$ cat src/rtl/led_band_sequencer.sv
// Serial timing generator for one LED band: per angular tick, shifts every bit
// plane of the next angle into the drivers with SCLK/LAT and field counters.
module led_band_sequencer #(
    parameter int NB_LED_COLUMN = 32,
    parameter int BIT_PER_COLOR = 8,
    parameter int NB_0_LSB      = 1,
    parameter int NB_ANGLES     = 128,
    parameter int SCLK_DIV      = 2
) (
    input  logic                                       clk,
    input  logic                                       rst,
    input  logic                                       run,
    input  logic                                       angle_tick,
    input  logic                                       swap_req,
    output logic                                       SCLK,
    output logic                                       LAT,
    output logic [$clog2(NB_ANGLES)-1:0]               angle,
    output logic [$clog2(NB_LED_COLUMN)-1:0]           row,
    output logic [1:0]                                 color,
    output logic [$clog2(BIT_PER_COLOR+NB_0_LSB)-1:0]  bit_sel,
    output logic                                       new_frame,
    output logic                                       busy,
    output logic                                       overrun
);

    localparam int ANG_W = $clog2(NB_ANGLES);
    localparam int ROW_W = $clog2(NB_LED_COLUMN);
    localparam int BIT_W = $clog2(BIT_PER_COLOR + NB_0_LSB);
    localparam int DIV_W = $clog2(SCLK_DIV);

    localparam logic [ANG_W-1:0] ANG_LAST = ANG_W'(NB_ANGLES - 1);
    localparam logic [ROW_W-1:0] ROW_LAST = ROW_W'(NB_LED_COLUMN - 1);
    localparam logic [BIT_W-1:0] BIT_LAST = BIT_W'(BIT_PER_COLOR + NB_0_LSB - 1);
    localparam logic [DIV_W-1:0] DIV_LAST = DIV_W'(SCLK_DIV - 1);

    typedef enum logic [1:0] {IDLE, START, LOW, HIGH} state_t;

    state_t           state, state_next;
    logic [DIV_W-1:0] div_cnt;
    logic [ANG_W-1:0] angle_inc;
    logic             div_done;
    logic             last_bit;
    logic             lat_sel;
    logic             tick_pending;
    logic             swap_pending;

    assign div_done  = (div_cnt == DIV_LAST);
    assign angle_inc = (angle == ANG_LAST) ? '0 : angle + 1'b1;
    assign last_bit  = (bit_sel == BIT_LAST) && (row == '0) && (color == 2'd0);
    // Last field of a plane latches; the final plane latches its last three fields
    assign lat_sel   = (row == '0) && ((bit_sel == BIT_LAST) || (color == 2'd0));

    always_ff @(posedge clk or negedge rst) begin
        if (!rst) state <= IDLE;
        else      state <= state_next;
    end

    always_comb begin
        state_next = state;
        SCLK       = 1'b0;
        LAT        = 1'b0;
        busy       = 1'b1;
        new_frame  = 1'b0;
        case (state)
            IDLE: begin
                busy = 1'b0;
                if (run && (tick_pending || angle_tick)) state_next = START;
            end
            START: begin
                new_frame  = swap_pending && (angle_inc == '0);
                state_next = LOW;
            end
            LOW: begin
                LAT = lat_sel;
                if (div_done) state_next = HIGH;
            end
            HIGH: begin
                SCLK = 1'b1;
                LAT  = lat_sel;
                if (div_done) state_next = last_bit ? IDLE : LOW;
            end
            default: state_next = IDLE;
        endcase
    end

    always_ff @(posedge clk or negedge rst) begin
        if (!rst)
            div_cnt <= '0;
        else if ((state == LOW || state == HIGH) && !div_done)
            div_cnt <= div_cnt + 1'b1;
        else
            div_cnt <= '0;
    end

    // Fields move only on the LOW entry edge (end of START or end of a HIGH)
    always_ff @(posedge clk or negedge rst) begin
        if (!rst) begin
            row     <= ROW_LAST;
            color   <= 2'd2;
            bit_sel <= '0;
        end else if (state == START) begin
            row     <= ROW_LAST;
            color   <= 2'd2;
            bit_sel <= '0;
        end else if (state == HIGH && div_done && !last_bit) begin
            if (color != 2'd0) begin
                color <= color - 2'd1;
            end else begin
                color <= 2'd2;
                if (row != '0) begin
                    row <= row - 1'b1;
                end else begin
                    row     <= ROW_LAST;
                    bit_sel <= bit_sel + 1'b1;
                end
            end
        end
    end

    always_ff @(posedge clk or negedge rst) begin
        if (!rst)                angle <= ANG_LAST;
        else if (state == START) angle <= angle_inc;
    end

    always_ff @(posedge clk or negedge rst) begin
        if (!rst) begin
            tick_pending <= 1'b0;
            swap_pending <= 1'b0;
            overrun      <= 1'b0;
        end else begin
            swap_pending <= swap_req || (swap_pending && !new_frame);
            if (state == IDLE && run) begin
                // A pending tick is consumed first; a simultaneous new tick waits
                tick_pending <= tick_pending && angle_tick;
            end else if (angle_tick) begin
                if (tick_pending) overrun      <= 1'b1;
                else              tick_pending <= 1'b1;
            end
        end
    end

endmodule

$ cat config.mk
export PLATFORM = asap7
export DESIGN_NAME = led_band_sequencer
export DESIGN_NICKNAME = d
export VERILOG_FILES = /design/src/rtl/led_band_sequencer.sv
export SDC_FILE = /design/constraint.sdc
export NUM_CORES = 1
export LEC_CHECK = 0
export BUFFER_PORTS_ARGS = -buffer_cell BUFx3_ASAP7_75t_R
export CORE_MARGIN = 2
export CORE_UTILIZATION = 56
export CORNER = BC
export CTS_CLUSTER_DIAMETER = 15
export DETAILED_ROUTE_END_ITERATION = 10
export PLACE_DENSITY = 0.84
export SETUP_SLACK_MARGIN = 30.0
export SLEW_MARGIN = 5
export SYNTH_ARGS = -nofsm -noshare
export SYNTH_HDL_FRONTEND = slang
export SYNTH_SLANG_ARGS = --single-unit
export TNS_END_PERCENT = 20
$ cat constraint.sdc
# times in ps, capacitances in fF
create_clock -name clk -period 220 [get_ports clk]
set_input_delay 33 -clock clk [delete_from_list [all_inputs] [get_ports clk]]
set_output_delay 33 -clock clk [all_outputs]
set_load 5 [all_outputs]
==> impl_metrics.env, run 1 <==
export IMPL_power_density_cell_area_nw_per_um2=24990
export IMPL_critPathMaxFanout=2
export IMPL_syn_to_final_growth_pct=26.24
export IMPL_timing_rr_end="row[1]$_DFFE_PN1P_"
export IMPL_worstRegToRegCells=4
export IMPL_most_common_layout_cells="BUFx3_ASAP7_75t_R, INVx1_ASAP7_75t_R, DFFASRHQNx1_ASAP7_75t_R, TIEHIx1_ASAP7_75t_R, OR3x1_ASAP7_75t_R"
export IMPL_cts_sink_count=24
export IMPL_violations="setup timing"
export IMPL_initial_core_util=0.6083
export IMPL_fin_hold_ws_ps=2.645
export IMPL_critical_path_class="register to output pin"
export IMPL_place_gp_congestion=0.5155
export IMPL_total_power_uw=652.3
export IMPL_unrepaired_setup_endpoints_after_global_routing="true"
export IMPL_die_w_um=10.08
export IMPL_multiInputGateArea_um2=9.739
export IMPL_net_switching_power_uw=285.5
export IMPL_timing_critical_path_arrival_ps=196
export IMPL_clockRootBuffer="BUFx2_ASAP7_75t_R"
export IMPL_maximum_resistive_drop_on_vdd_mv=8.868
export IMPL_max_clock_path_buffers=2
export IMPL_worstPathRequired_ps=187
export IMPL_tightestPinTransition_ps=62.31
export IMPL_share_clk_of_total_power=0.114
export IMPL_final_number_of_hold_violating_endpoints=0
export IMPL_worst_setup_path_end_kind="output pin"
export IMPL_maxCapViolations=0
export IMPL_first_iter_violations=4
export IMPL_count_of_antenna_violating_nets_left_after_detailed_routing=0
export IMPL_globalRouteOverflowTotal=0
export IMPL_timing_hold_worst_class="input port to register"
export IMPL_tritoncts="built"
export IMPL_synth_cell_area_um2=20.67
export IMPL_die_ar_um2=101.5
export IMPL_placement_io_buffers=27
export IMPL_run_status="finished with violations"
export IMPL_clkTransAtPathRegs_ps=31
export IMPL_synth_sequential_area_ratio=0.4401
export IMPL_cts_resized_gates=0
export IMPL_maximum_number_of_pins_on_one_net_before_global_route_repair=25
export IMPL_coreArea_um2=33.99
export IMPL_post_route_cells_drive_above_1_share=0.3932
export IMPL_finalWirelength_um=424
export IMPL_leakage_power_summed_over_all_cells_nw=14.47
export IMPL_finalCritPeriodShare=1.042
export IMPL_place_detailed_hpwl_um=333.6
export IMPL_minimum_period_implied_by_the_final_worst_setup_slack_ps=229.3
export IMPL_grt_pass1_wl_um=663
export IMPL_num_vias=1556
export IMPL_die_height_um=10.08
export IMPL_grt_pass1_vias=1439
export IMPL_synthesis_area_per_instance_um2=0.1436
export IMPL_final_setup_skew_ps=3.365
export IMPL_netlist_cell_type_count=30
export IMPL_final_fill_count=174
export IMPL_fmax_ghz=4.360
export IMPL_worstHoldStart="swap_req"
export IMPL_seq_power_share=0.348
export IMPL_insertedDiodeCount=0
export IMPL_drc_errors=0
export IMPL_cts_buffers=3
export IMPL_nNetsFinal=212
export IMPL_layout_commonest_cell="BUFx3_ASAP7_75t_R"
export IMPL_fin_ws_ps=-9.340
export IMPL_internal_power_uw=366.7
export IMPL_finalSetupViolCount=2
export IMPL_ios=28
export IMPL_power_switching_fraction=0.4377
export IMPL_regToRegStartpoint="row[3]$_DFFE_PN1P_"
export IMPL_setup_worst_path_start="angle[0]$_DFFE_PN1P_"
export IMPL_routed_wire_length_per_instance_um=1.710
export IMPL_vias_per_cell=6.274
export IMPL_synth_seq_cells=24
export IMPL_pins_over_slew_limit=0
export IMPL_r2r_setup_slack_ps=36
export IMPL_max_slew_margin_rel=0.8053
export IMPL_pwr_share_comb=0.538
export IMPL_grt_usage=0.05074
export IMPL_yosysWarningCount=1
export IMPL_clkLatencyLatePin_ps=38
export IMPL_area_taken_by_flip_flops_and_latches_um2=9.098
export IMPL_rows=21
export IMPL_endpoint="new_frame"
export IMPL_first_pass_iters=2
export IMPL_cp_start_kind="register"
export IMPL_cts_htree_levels=1
export IMPL_synthCells=144
==> power by group through the flow <==
stage / sequential, mW / clock (mW) / combinational (mW)
2_1_floorplan: 0.226 / 0 / 0.260
3_3_place_gp: 0.233 / 0 / 0.324
4_1_cts: 0.227 / 0.0742 / 0.343
3_5_place_dp: 0.234 / 0 / 0.330
6_report: 0.227 / 0.0743 / 0.351
5_1_grt: 0.230 / 0.0786 / 0.363
==> flip-flops by register name, summed over array words and instances (netlist names) <==
name and flops:
tick_pending 1, angle 7, swap_pending 1, state 2
overrun 1, color 2, row 5, div_cnt 1
bit_sel 4
==> through the flow <==
| stage | std cells | utilization | worst slack (ps) | TNS (ps) | cell area, µm² |
|---|---|---|---|---|---|
| after floorplan | 167 | - | 29.75 | 0 | 21.70 |
| after global placement | 235 | 0.7366 | 22.11 | 0 | 25.03 |
| after detailed placement | 235 | 0.7366 | 18.50 | 0 | 25.03 |
| after CTS | 244 | 0.7576 | -10.90 | -14.07 | 25.75 |
| after global routing | 248 | 0.7679 | -13.58 | -23.83 | 26.10 |
| final | 248 | 0.7679 | -9.340 | -14.12 | 26.10 |
==> per-layer routing <==
metal / GRT usage / wire length (µm) / up-vias / part of all wire
M3: 0.1080 / 221 / 132 / 0.52
M1: - / - / 583 / -
M7: 0 / 0 / - / 0
M4: 0.01971 / 48 / 21 / 0.11
M2: 0.1007 / 139 / 820 / 0.33
M5: 0.01779 / 14 / 0 / 0.033
M6: 0 / 0 / 0 / 0
==> synthesized netlist by cell type (all sizes together) <==
cell type	number	area [µm²]
AO21	8	0.7582
BUF	6	0.6853
NAND3	1	0.1604
MAJ	1	0.1312
TIEHI	1	0.04374
INV	25	1.108
NAND2	7	0.6124
AND2	8	0.6998
AND5	3	0.6998
AND3	5	0.4374
OR4	2	0.2041
OA211	3	0.3499
AND4	2	0.2187
OR3	12	1.050
OAI21	8	0.9331
AOI21	2	0.2333
OA21	2	0.2041
XOR2	1	0.1604
DFFASRHQN	24	9.098
NOR2	4	0.3499
OA31	2	0.4374
OR2	5	0.4374
OR5	6	0.6998
XNOR2	6	0.9623
==> cell families (layout without fill, tap and decap cells) <==
family | after synthesis | after routing | share of synthesized area
and+or+nand+nor | 55 | 55 | 0.2694
xor gates and xnor gates | 7 | 7 | 0.05430
DFF | 24 | 24 | 0.4401
other | 1 | 24 | 0.002116
AOI/OAI and AO/OA | 25 | 25 | 0.1410
buffers and inverters | 31 | 70 | 0.08674
adders and majority gates | 1 | 1 | 0.006347
==> cell type report <==
type,count,area share
repair buffers,41,0.1369
inverters,25,0.04302
tie cells,24,0.04022
flip-flops and latches,24,0.3486
clock inverters,1,0.002793
multi-input cells,88,0.3732
clock buffers,3,0.008380
well taps,42,0.04693
==> critical path, stage by stage, from the launching register on <==
cell and delay, ps:
DFFASRHQNx1_ASAP7_75t_R 47, OR2x2_ASAP7_75t_R 20, OR5x1_ASAP7_75t_R 33, OR4x1_ASAP7_75t_R 32, NOR2x1_ASAP7_75t_R 9, BUFx3_ASAP7_75t_R 17
==> how the worst min path moves through the flow <==
stage / cells after the start / endpoint
finish: 2 / swap_pending$_DFF_PN0_
global route: 2 / swap_pending$_DFF_PN0_
CTS: 2 / swap_pending$_DFF_PN0_
detailed placement: 1 / overrun$_DFFE_PN0P_
global placement: 1 / tick_pending$_DFFE_PN0P_
floorplan: 0 / angle[0]$_DFFE_PN1P_
==> repair_timing <==
action | in CTS | in global routing
pin swaps | 2 | 3
hold buffers | 1 | 0
endpoints found under the setup margin | 2 | 2
setup buffers | 4 | 4
hold endpoints to repair | 11 | 0
(Power assumes the default switching activity.)
==> run 2, diff against run 1 <==
--- a/config.mk
+++ b/config.mk
@@ -10,8 +10,9 @@
 export CORE_UTILIZATION = 56
 export CORNER = BC
 export CTS_CLUSTER_DIAMETER = 15
+export CTS_CLUSTER_SIZE = 28
 export DETAILED_ROUTE_END_ITERATION = 10
-export PLACE_DENSITY = 0.84
+export PLACE_DENSITY = 0.78
 export SETUP_SLACK_MARGIN = 30.0
 export SLEW_MARGIN = 5
 export SYNTH_ARGS = -nofsm -noshare
==> impl_metrics.env, run 2 (synthesized netlist as in run 1, its figures left out) <==
export IMPL_registers_top_by_ff_count="angle"
export IMPL_grt_pass1_vias=1446
export IMPL_initial_core_util=0.6083
export IMPL_post_route_cells_drive_above_1_share=0.3892
export IMPL_power_density_cell_area_nw_per_um2=24750
export IMPL_first_pass_iters=2
export IMPL_finalWirelength_um=411
export IMPL_postLayoutCellArea_um2=26.01
export IMPL_tritoncts="built"
export IMPL_maximum_resistive_drop_on_vdd_mv=6.845
export IMPL_final_number_of_hold_violating_endpoints=0
export IMPL_seq_power_share=0.355
export IMPL_maximum_number_of_pins_on_one_net_before_global_route_repair=25
export IMPL_die_height_um=10.08
export IMPL_cp_start_kind="register"
export IMPL_clkTransAtPathRegs_ps=32
export IMPL_internal_power_uw=360.2
export IMPL_largest_reg_flops=7
export IMPL_fmax_ghz=4.367
export IMPL_power_switching_fraction=0.4406
export IMPL_timing_critical_path_arrival_ps=196
export IMPL_worst_setup_path_end_kind="output pin"
export IMPL_critPathMaxFanout=6
export IMPL_clockRootBuffer="BUFx2_ASAP7_75t_R"
export IMPL_run_status="finished with violations"
export IMPL_clkLatencyLatePin_ps=37
export IMPL_die_w_um=10.08
export IMPL_r2r_setup_slack_ps=35
export IMPL_place_gp_congestion=0.5168
export IMPL_pwr_share_comb=0.530
export IMPL_syn_to_final_growth_pct=25.81
export IMPL_cts_sink_count=24
export IMPL_count_of_antenna_violating_nets_left_after_detailed_routing=0
export IMPL_finalSetupViolCount=1
export IMPL_leakage_power_summed_over_all_cells_nw=14.35
export IMPL_path_cells="INVx3 > OR5x1 > OR4x1 > NOR2x1 > BUFx3"
export IMPL_num_vias=1536
export IMPL_fin_hold_ws_ps=2.202
export IMPL_worst_path_buf_inv=2
export IMPL_worstPathRequired_ps=187
export IMPL_finalCritPeriodShare=1.041
export IMPL_timing_hold_worst_class="input port to register"
export IMPL_rows=21
export IMPL_pins_over_slew_limit=0
export IMPL_ios=28
export IMPL_place_detailed_hpwl_um=330
export IMPL_tightestPinTransition_ps=63.27
export IMPL_grt_pass1_wl_um=669
export IMPL_net_switching_power_uw=283.7
export IMPL_vias_per_cell=6.269
export IMPL_multiInputGateArea_um2=9.856
export IMPL_drc_errors=0
export IMPL_die_ar_um2=101.5
export IMPL_violations="setup timing"
export IMPL_insertedDiodeCount=0
export IMPL_routed_wire_length_per_instance_um=1.678
export IMPL_cts_buffers=3
export IMPL_globalRouteOverflowTotal=0
export IMPL_critical_path_max_stage_delay_ps=52
export IMPL_layout_commonest_cell="BUFx3_ASAP7_75t_R"
export IMPL_maxCapViolations=0
export IMPL_critical_path_class="register to output pin"
export IMPL_coreArea_um2=33.99
export IMPL_grt_usage=0.05052
export IMPL_final_setup_skew_ps=3.972
export IMPL_cts_htree_levels=1
export IMPL_critPathSlowestCell="DFFASRHQNx1_ASAP7_75t_R"
export IMPL_first_iter_violations=35
export IMPL_dpl_instance_area_um2=25.21
export IMPL_max_clock_path_buffers=2
export IMPL_most_common_layout_cells="BUFx3_ASAP7_75t_R, INVx1_ASAP7_75t_R, DFFASRHQNx1_ASAP7_75t_R, TIEHIx1_ASAP7_75t_R, OR3x1_ASAP7_75t_R"
export IMPL_unrepaired_setup_endpoints_after_global_routing="true"
export IMPL_fin_ws_ps=-9.014
export IMPL_area_taken_by_flip_flops_and_latches_um2=9.098
export IMPL_reg_top3="angle (7), row (5), bit_sel (4)"
export IMPL_nNetsFinal=209
export IMPL_minimum_period_implied_by_the_final_worst_setup_slack_ps=229.0
export IMPL_final_fill_count=189
export IMPL_max_slew_margin_rel=0.8023
export IMPL_top_family_by_delay_on_critical_path="simple AND/OR/NAND/NOR gates"
export IMPL_placement_io_buffers=27
export IMPL_share_clk_of_total_power=0.115
run 2: final timing paths:
path                                     endpoint  cells after the start            startpoint
max                                     new_frame                      5  state[1]$_DFFE_PN0P_
min                        swap_pending$_DFF_PN0_                      2              swap_req
max reg2reg                    row[1]$_DFFE_PN1P_                      4    row[3]$_DFFE_PN1P_
min reg2reg                   overrun$_DFFE_PN0P_                      2   overrun$_DFFE_PN0P_
max in group asynchronous      row[0]$_DFFE_PN1P_                      2                   rst
min in group asynchronous  swap_pending$_DFF_PN0_                      2                   rst
run 2: routing by layer:
| metal | global-route usage | up-vias | wire length [µm] | share of wire |
|---|---|---|---|---|
| M4 | 0.01730 | 21 | 41 | 0.10 |
| M5 | 0.01158 | 0 | 10 | 0.024 |
| M2 | 0.1063 | 831 | 140 | 0.34 |
| M7 | 0 | - | 0 | 0 |
| M3 | 0.1086 | 107 | 219 | 0.53 |
| M1 | - | 577 | - | - |
| M6 | 0 | 0 | 0 | 0 |
run 2: stage by stage:
step	TNS, ps	setup slack [ps]	cells	total power, mW	utilization
CTS	-8.053	-8.053	244	0.6456	0.7628
finish	-9.014	-9.014	245	0.6438	0.7653
floorplan	0	29.75	167	0.4864	-
detailed placement	0	28.10	237	0.5708	0.7417
global placement	0	30.69	237	0.5639	0.7417
global route	-13.39	-12.00	245	0.6631	0.7653
run 2: area by class of cell:
cell class / instances / share of cell area
Multi-Input combinational cell: 88 / 0.3789
Sequential cell: 24 / 0.3498
Timing Repair Buffer: 38 / 0.1295
Tap cell: 42 / 0.04709
Inverter: 25 / 0.04316
Tie cell: 24 / 0.04036
Clock buffer: 3 / 0.008408
Clock inverter: 1 / 0.002803
run 2: worst register-to-register path: stages (launching register included):
cell,delay [ps]
DFFASRHQNx1_ASAP7_75t_R,62
AND5x2_ASAP7_75t_R,33
AND5x2_ASAP7_75t_R,45
OR3x1_ASAP7_75t_R,20
AO21x2_ASAP7_75t_R,15
run 2: timing repair:
item                                   4_1_cts  5_1_grt
setup endpoints to repair                    2        4
setup buffers                                2        1
endpoints found under the hold margin       11        0
hold buffers                                 1        0
pin swaps                                    4        5
gates resized for setup                      4        0
run 2: power groups by stage:
stage / combinational (mW) / clock [mW] / sequential (mW)
after global routing: 0.354 / 0.0770 / 0.232
after detailed placement: 0.338 / 0 / 0.233
after floorplan: 0.260 / 0 / 0.226
final: 0.341 / 0.0739 / 0.229
after CTS: 0.343 / 0.0739 / 0.228
after global placement: 0.333 / 0 / 0.231
==> run 3, diff against run 2 <==
--- a/config.mk
+++ b/config.mk
@@ -5,14 +5,14 @@
 export SDC_FILE = /design/constraint.sdc
 export NUM_CORES = 1
 export LEC_CHECK = 0
-export BUFFER_PORTS_ARGS = -buffer_cell BUFx3_ASAP7_75t_R
+export BUFFER_PORTS_ARGS = -buffer_cell BUFx2_ASAP7_75t_R
 export CORE_MARGIN = 2
-export CORE_UTILIZATION = 56
+export CORE_UTILIZATION = 50
 export CORNER = BC
 export CTS_CLUSTER_DIAMETER = 15
 export CTS_CLUSTER_SIZE = 28
 export DETAILED_ROUTE_END_ITERATION = 10
-export PLACE_DENSITY = 0.78
+export PLACE_DENSITY = 0.73
 export SETUP_SLACK_MARGIN = 30.0
 export SLEW_MARGIN = 5
 export SYNTH_ARGS = -nofsm -noshare
==> constraint.sdc (replaced) <==
# times in ps, capacitances in fF
create_clock -name clk -period 200 [get_ports clk]
set_input_delay 30 -clock clk [delete_from_list [all_inputs] [get_ports clk]]
set_output_delay 30 -clock clk [all_outputs]
set_load 5 [all_outputs]
==> impl_metrics.env, run 3 (synthesized netlist as in run 1, its figures left out) <==
export IMPL_most_common_layout_cells="BUFx3_ASAP7_75t_R, DFFASRHQNx1_ASAP7_75t_R, TIEHIx1_ASAP7_75t_R"
export IMPL_tritoncts="built"
export IMPL_tightestPinTransition_ps=97.87
export IMPL_share_clk_of_total_power=0.109
export IMPL_die_w_um=10.43
export IMPL_fmax_ghz=4.508
export IMPL_timing_hold_worst_class="input port to async pin"
export IMPL_final_setup_skew_ps=3.438
export IMPL_finalCritPeriodShare=1.109
export IMPL_max_clock_path_buffers=2
export IMPL_leakage_power_summed_over_all_cells_nw=16.59
export IMPL_reg_top3="angle (7), row (5), bit_sel (4)"
export IMPL_power_switching_fraction=0.4416
export IMPL_r2r_setup_slack_ps=23
export IMPL_regToRegStartpoint="angle[0]$_DFFE_PN1P_"
export IMPL_power_density_cell_area_nw_per_um2=27330
export IMPL_grt_pass1_wl_um=695
export IMPL_insertedDiodeCount=0
export IMPL_die_ar_um2=108.8
export IMPL_seq_power_share=0.318
export IMPL_placement_io_buffers=27
export IMPL_worstPathRequired_ps=170
export IMPL_final_number_of_hold_violating_endpoints=1
export IMPL_largest_reg_flops=7
export IMPL_layout_commonest_cell="BUFx3_ASAP7_75t_R"
export IMPL_max_slew_margin_rel=0.6942
export IMPL_place_gp_congestion=0.5054
export IMPL_critical_path_class="register to output pin"
export IMPL_maxCapViolations=0
export IMPL_minimum_period_implied_by_the_final_worst_setup_slack_ps=221.8
export IMPL_first_iter_violations=29
export IMPL_fin_util=0.7008
export IMPL_unrepaired_setup_endpoints_after_global_routing="true"
export IMPL_num_vias=1563
export IMPL_postLayoutCellArea_um2=27.73
export IMPL_clkTransAtPathRegs_ps=33
export IMPL_post_route_cells_drive_above_1_share=0.4744
export IMPL_finalWirelength_um=436
export IMPL_cts_sink_count=24
export IMPL_cts_buffers=3
export IMPL_finalSetupViolCount=1
export IMPL_routed_wire_length_per_instance_um=1.670
export IMPL_rows=23
export IMPL_maximum_resistive_drop_on_vdd_mv=10.53
export IMPL_clockRootBuffer="BUFx2_ASAP7_75t_R"
export IMPL_setup_worst_path_start="angle[0]$_DFFE_PN1P_"
export IMPL_critPathMaxFanout=2
export IMPL_grt_usage=0.04843
export IMPL_endpoint="new_frame"
export IMPL_registers_top_by_ff_count="angle"
export IMPL_maximum_number_of_pins_on_one_net_before_global_route_repair=25
export IMPL_final_fill_count=211
export IMPL_violations="hold timing, setup timing"
export IMPL_cp_start_kind="register"
export IMPL_first_pass_iters=2
export IMPL_coreArea_um2=39.57
export IMPL_pins_over_slew_limit=0
export IMPL_timing_rr_end="angle[6]$_DFFE_PN1P_"
export IMPL_timing_critical_path_arrival_ps=192
export IMPL_net_switching_power_uw=334.7
export IMPL_drc_errors=0
export IMPL_run_status="finished with violations"
export IMPL_count_of_antenna_violating_nets_left_after_detailed_routing=0
export IMPL_grt_pass1_vias=1499
export IMPL_clkLatencyLatePin_ps=37
export IMPL_place_detailed_hpwl_um=344.8
export IMPL_internal_power_uw=423.2
export IMPL_worstRegToRegCells=6
export IMPL_syn_to_final_growth_pct=34.14
export IMPL_globalRouteOverflowTotal=0
export IMPL_dpl_instance_area_um2=25.37
export IMPL_vias_per_cell=5.989
export IMPL_fin_hold_ws_ps=-0.5362
export IMPL_ios=28
export IMPL_fin_ws_ps=-21.84
export IMPL_cts_htree_levels=1
export IMPL_initial_core_util=0.5225
export IMPL_nNetsFinal=221
export IMPL_worst_setup_path_end_kind="output pin"
export IMPL_die_height_um=10.43
export IMPL_pwr_share_comb=0.574
-- run 3: area by class of cell --
class | count | area (µm²) | area share
Multi-Input combinational cell | 88 | 10.24 | 0.3691
Sequential cell | 24 | 9.098 | 0.3281
Timing Repair Buffer | 50 | 4.476 | 0.1614
Tap cell | 46 | 1.341 | 0.04837
Inverter | 25 | 1.239 | 0.04469
Tie cell | 24 | 1.050 | 0.03785
Clock buffer | 3 | 0.2187 | 0.007886
Clock inverter | 1 | 0.07290 | 0.002629
-- run 3: how the worst min path moves through the flow --
stage                             endpoint      from  slack (ps)
floorplan             angle[0]$_DFFE_PN1P_       rst           4
global placement    swap_pending$_DFF_PN0_  swap_req          43
detailed placement  swap_pending$_DFF_PN0_  swap_req          44
CTS                 swap_pending$_DFF_PN0_  swap_req        0.05
global route           overrun$_DFFE_PN0P_       rst         0.4
finish                 overrun$_DFFE_PN0P_       rst        -0.5
-- run 3: power by group through the flow --
stage | Sequential (mW) | Clock, mW | Combinational, mW
after detailed placement | 0.242 | 0 | 0.386
after floorplan | 0.249 | 0 | 0.286
final | 0.241 | 0.0823 | 0.435
after global routing | 0.244 | 0.0860 | 0.449
after global placement | 0.241 | 0 | 0.379
after CTS | 0.241 | 0.0823 | 0.408
-- run 3: stage by stage --
step           total power [mW]  cells  setup TNS [ps]  setup WS, ps  hold WS (ps)
5_1_grt                  0.7790    261          -25.35        -25.35        0.3536
3_3_place_gp             0.6199    246               0         20.25         43.19
6_report                 0.7579    261          -21.84        -21.84       -0.5362
4_1_cts                  0.7314    256          -21.83        -21.83       0.04843
2_1_floorplan            0.5350    167               0         12.75         4.208
3_5_place_dp             0.6276    246               0         18.68         43.85
-- run 3: worst max-delay path, cell delays in order (launching register included) --
cell,delay (ps)
DFFASRHQNx1_ASAP7_75t_R,47
OR2x2_ASAP7_75t_R,20
OR5x1_ASAP7_75t_R,29
OR4x1_ASAP7_75t_R,32
NOR2x1_ASAP7_75t_R,9
BUFx3_ASAP7_75t_R,17
-- run 3: what timing repair did --
action,in CTS,in global routing
hold buffers,0,1
setup buffers,6,4
setup endpoints to repair,13,21
resized for setup,23,15
pin swaps,8,22
endpoints found under the hold margin,0,1
-- run 3: routing by layer --
metal	up-vias	GRT usage	wire length, µm
M7	-	0	0
M6	0	0	0
M5	0	0.01472	14
M4	19	0.01687	39
M3	96	0.1037	230
M2	847	0.09851	151
M1	601	-	-
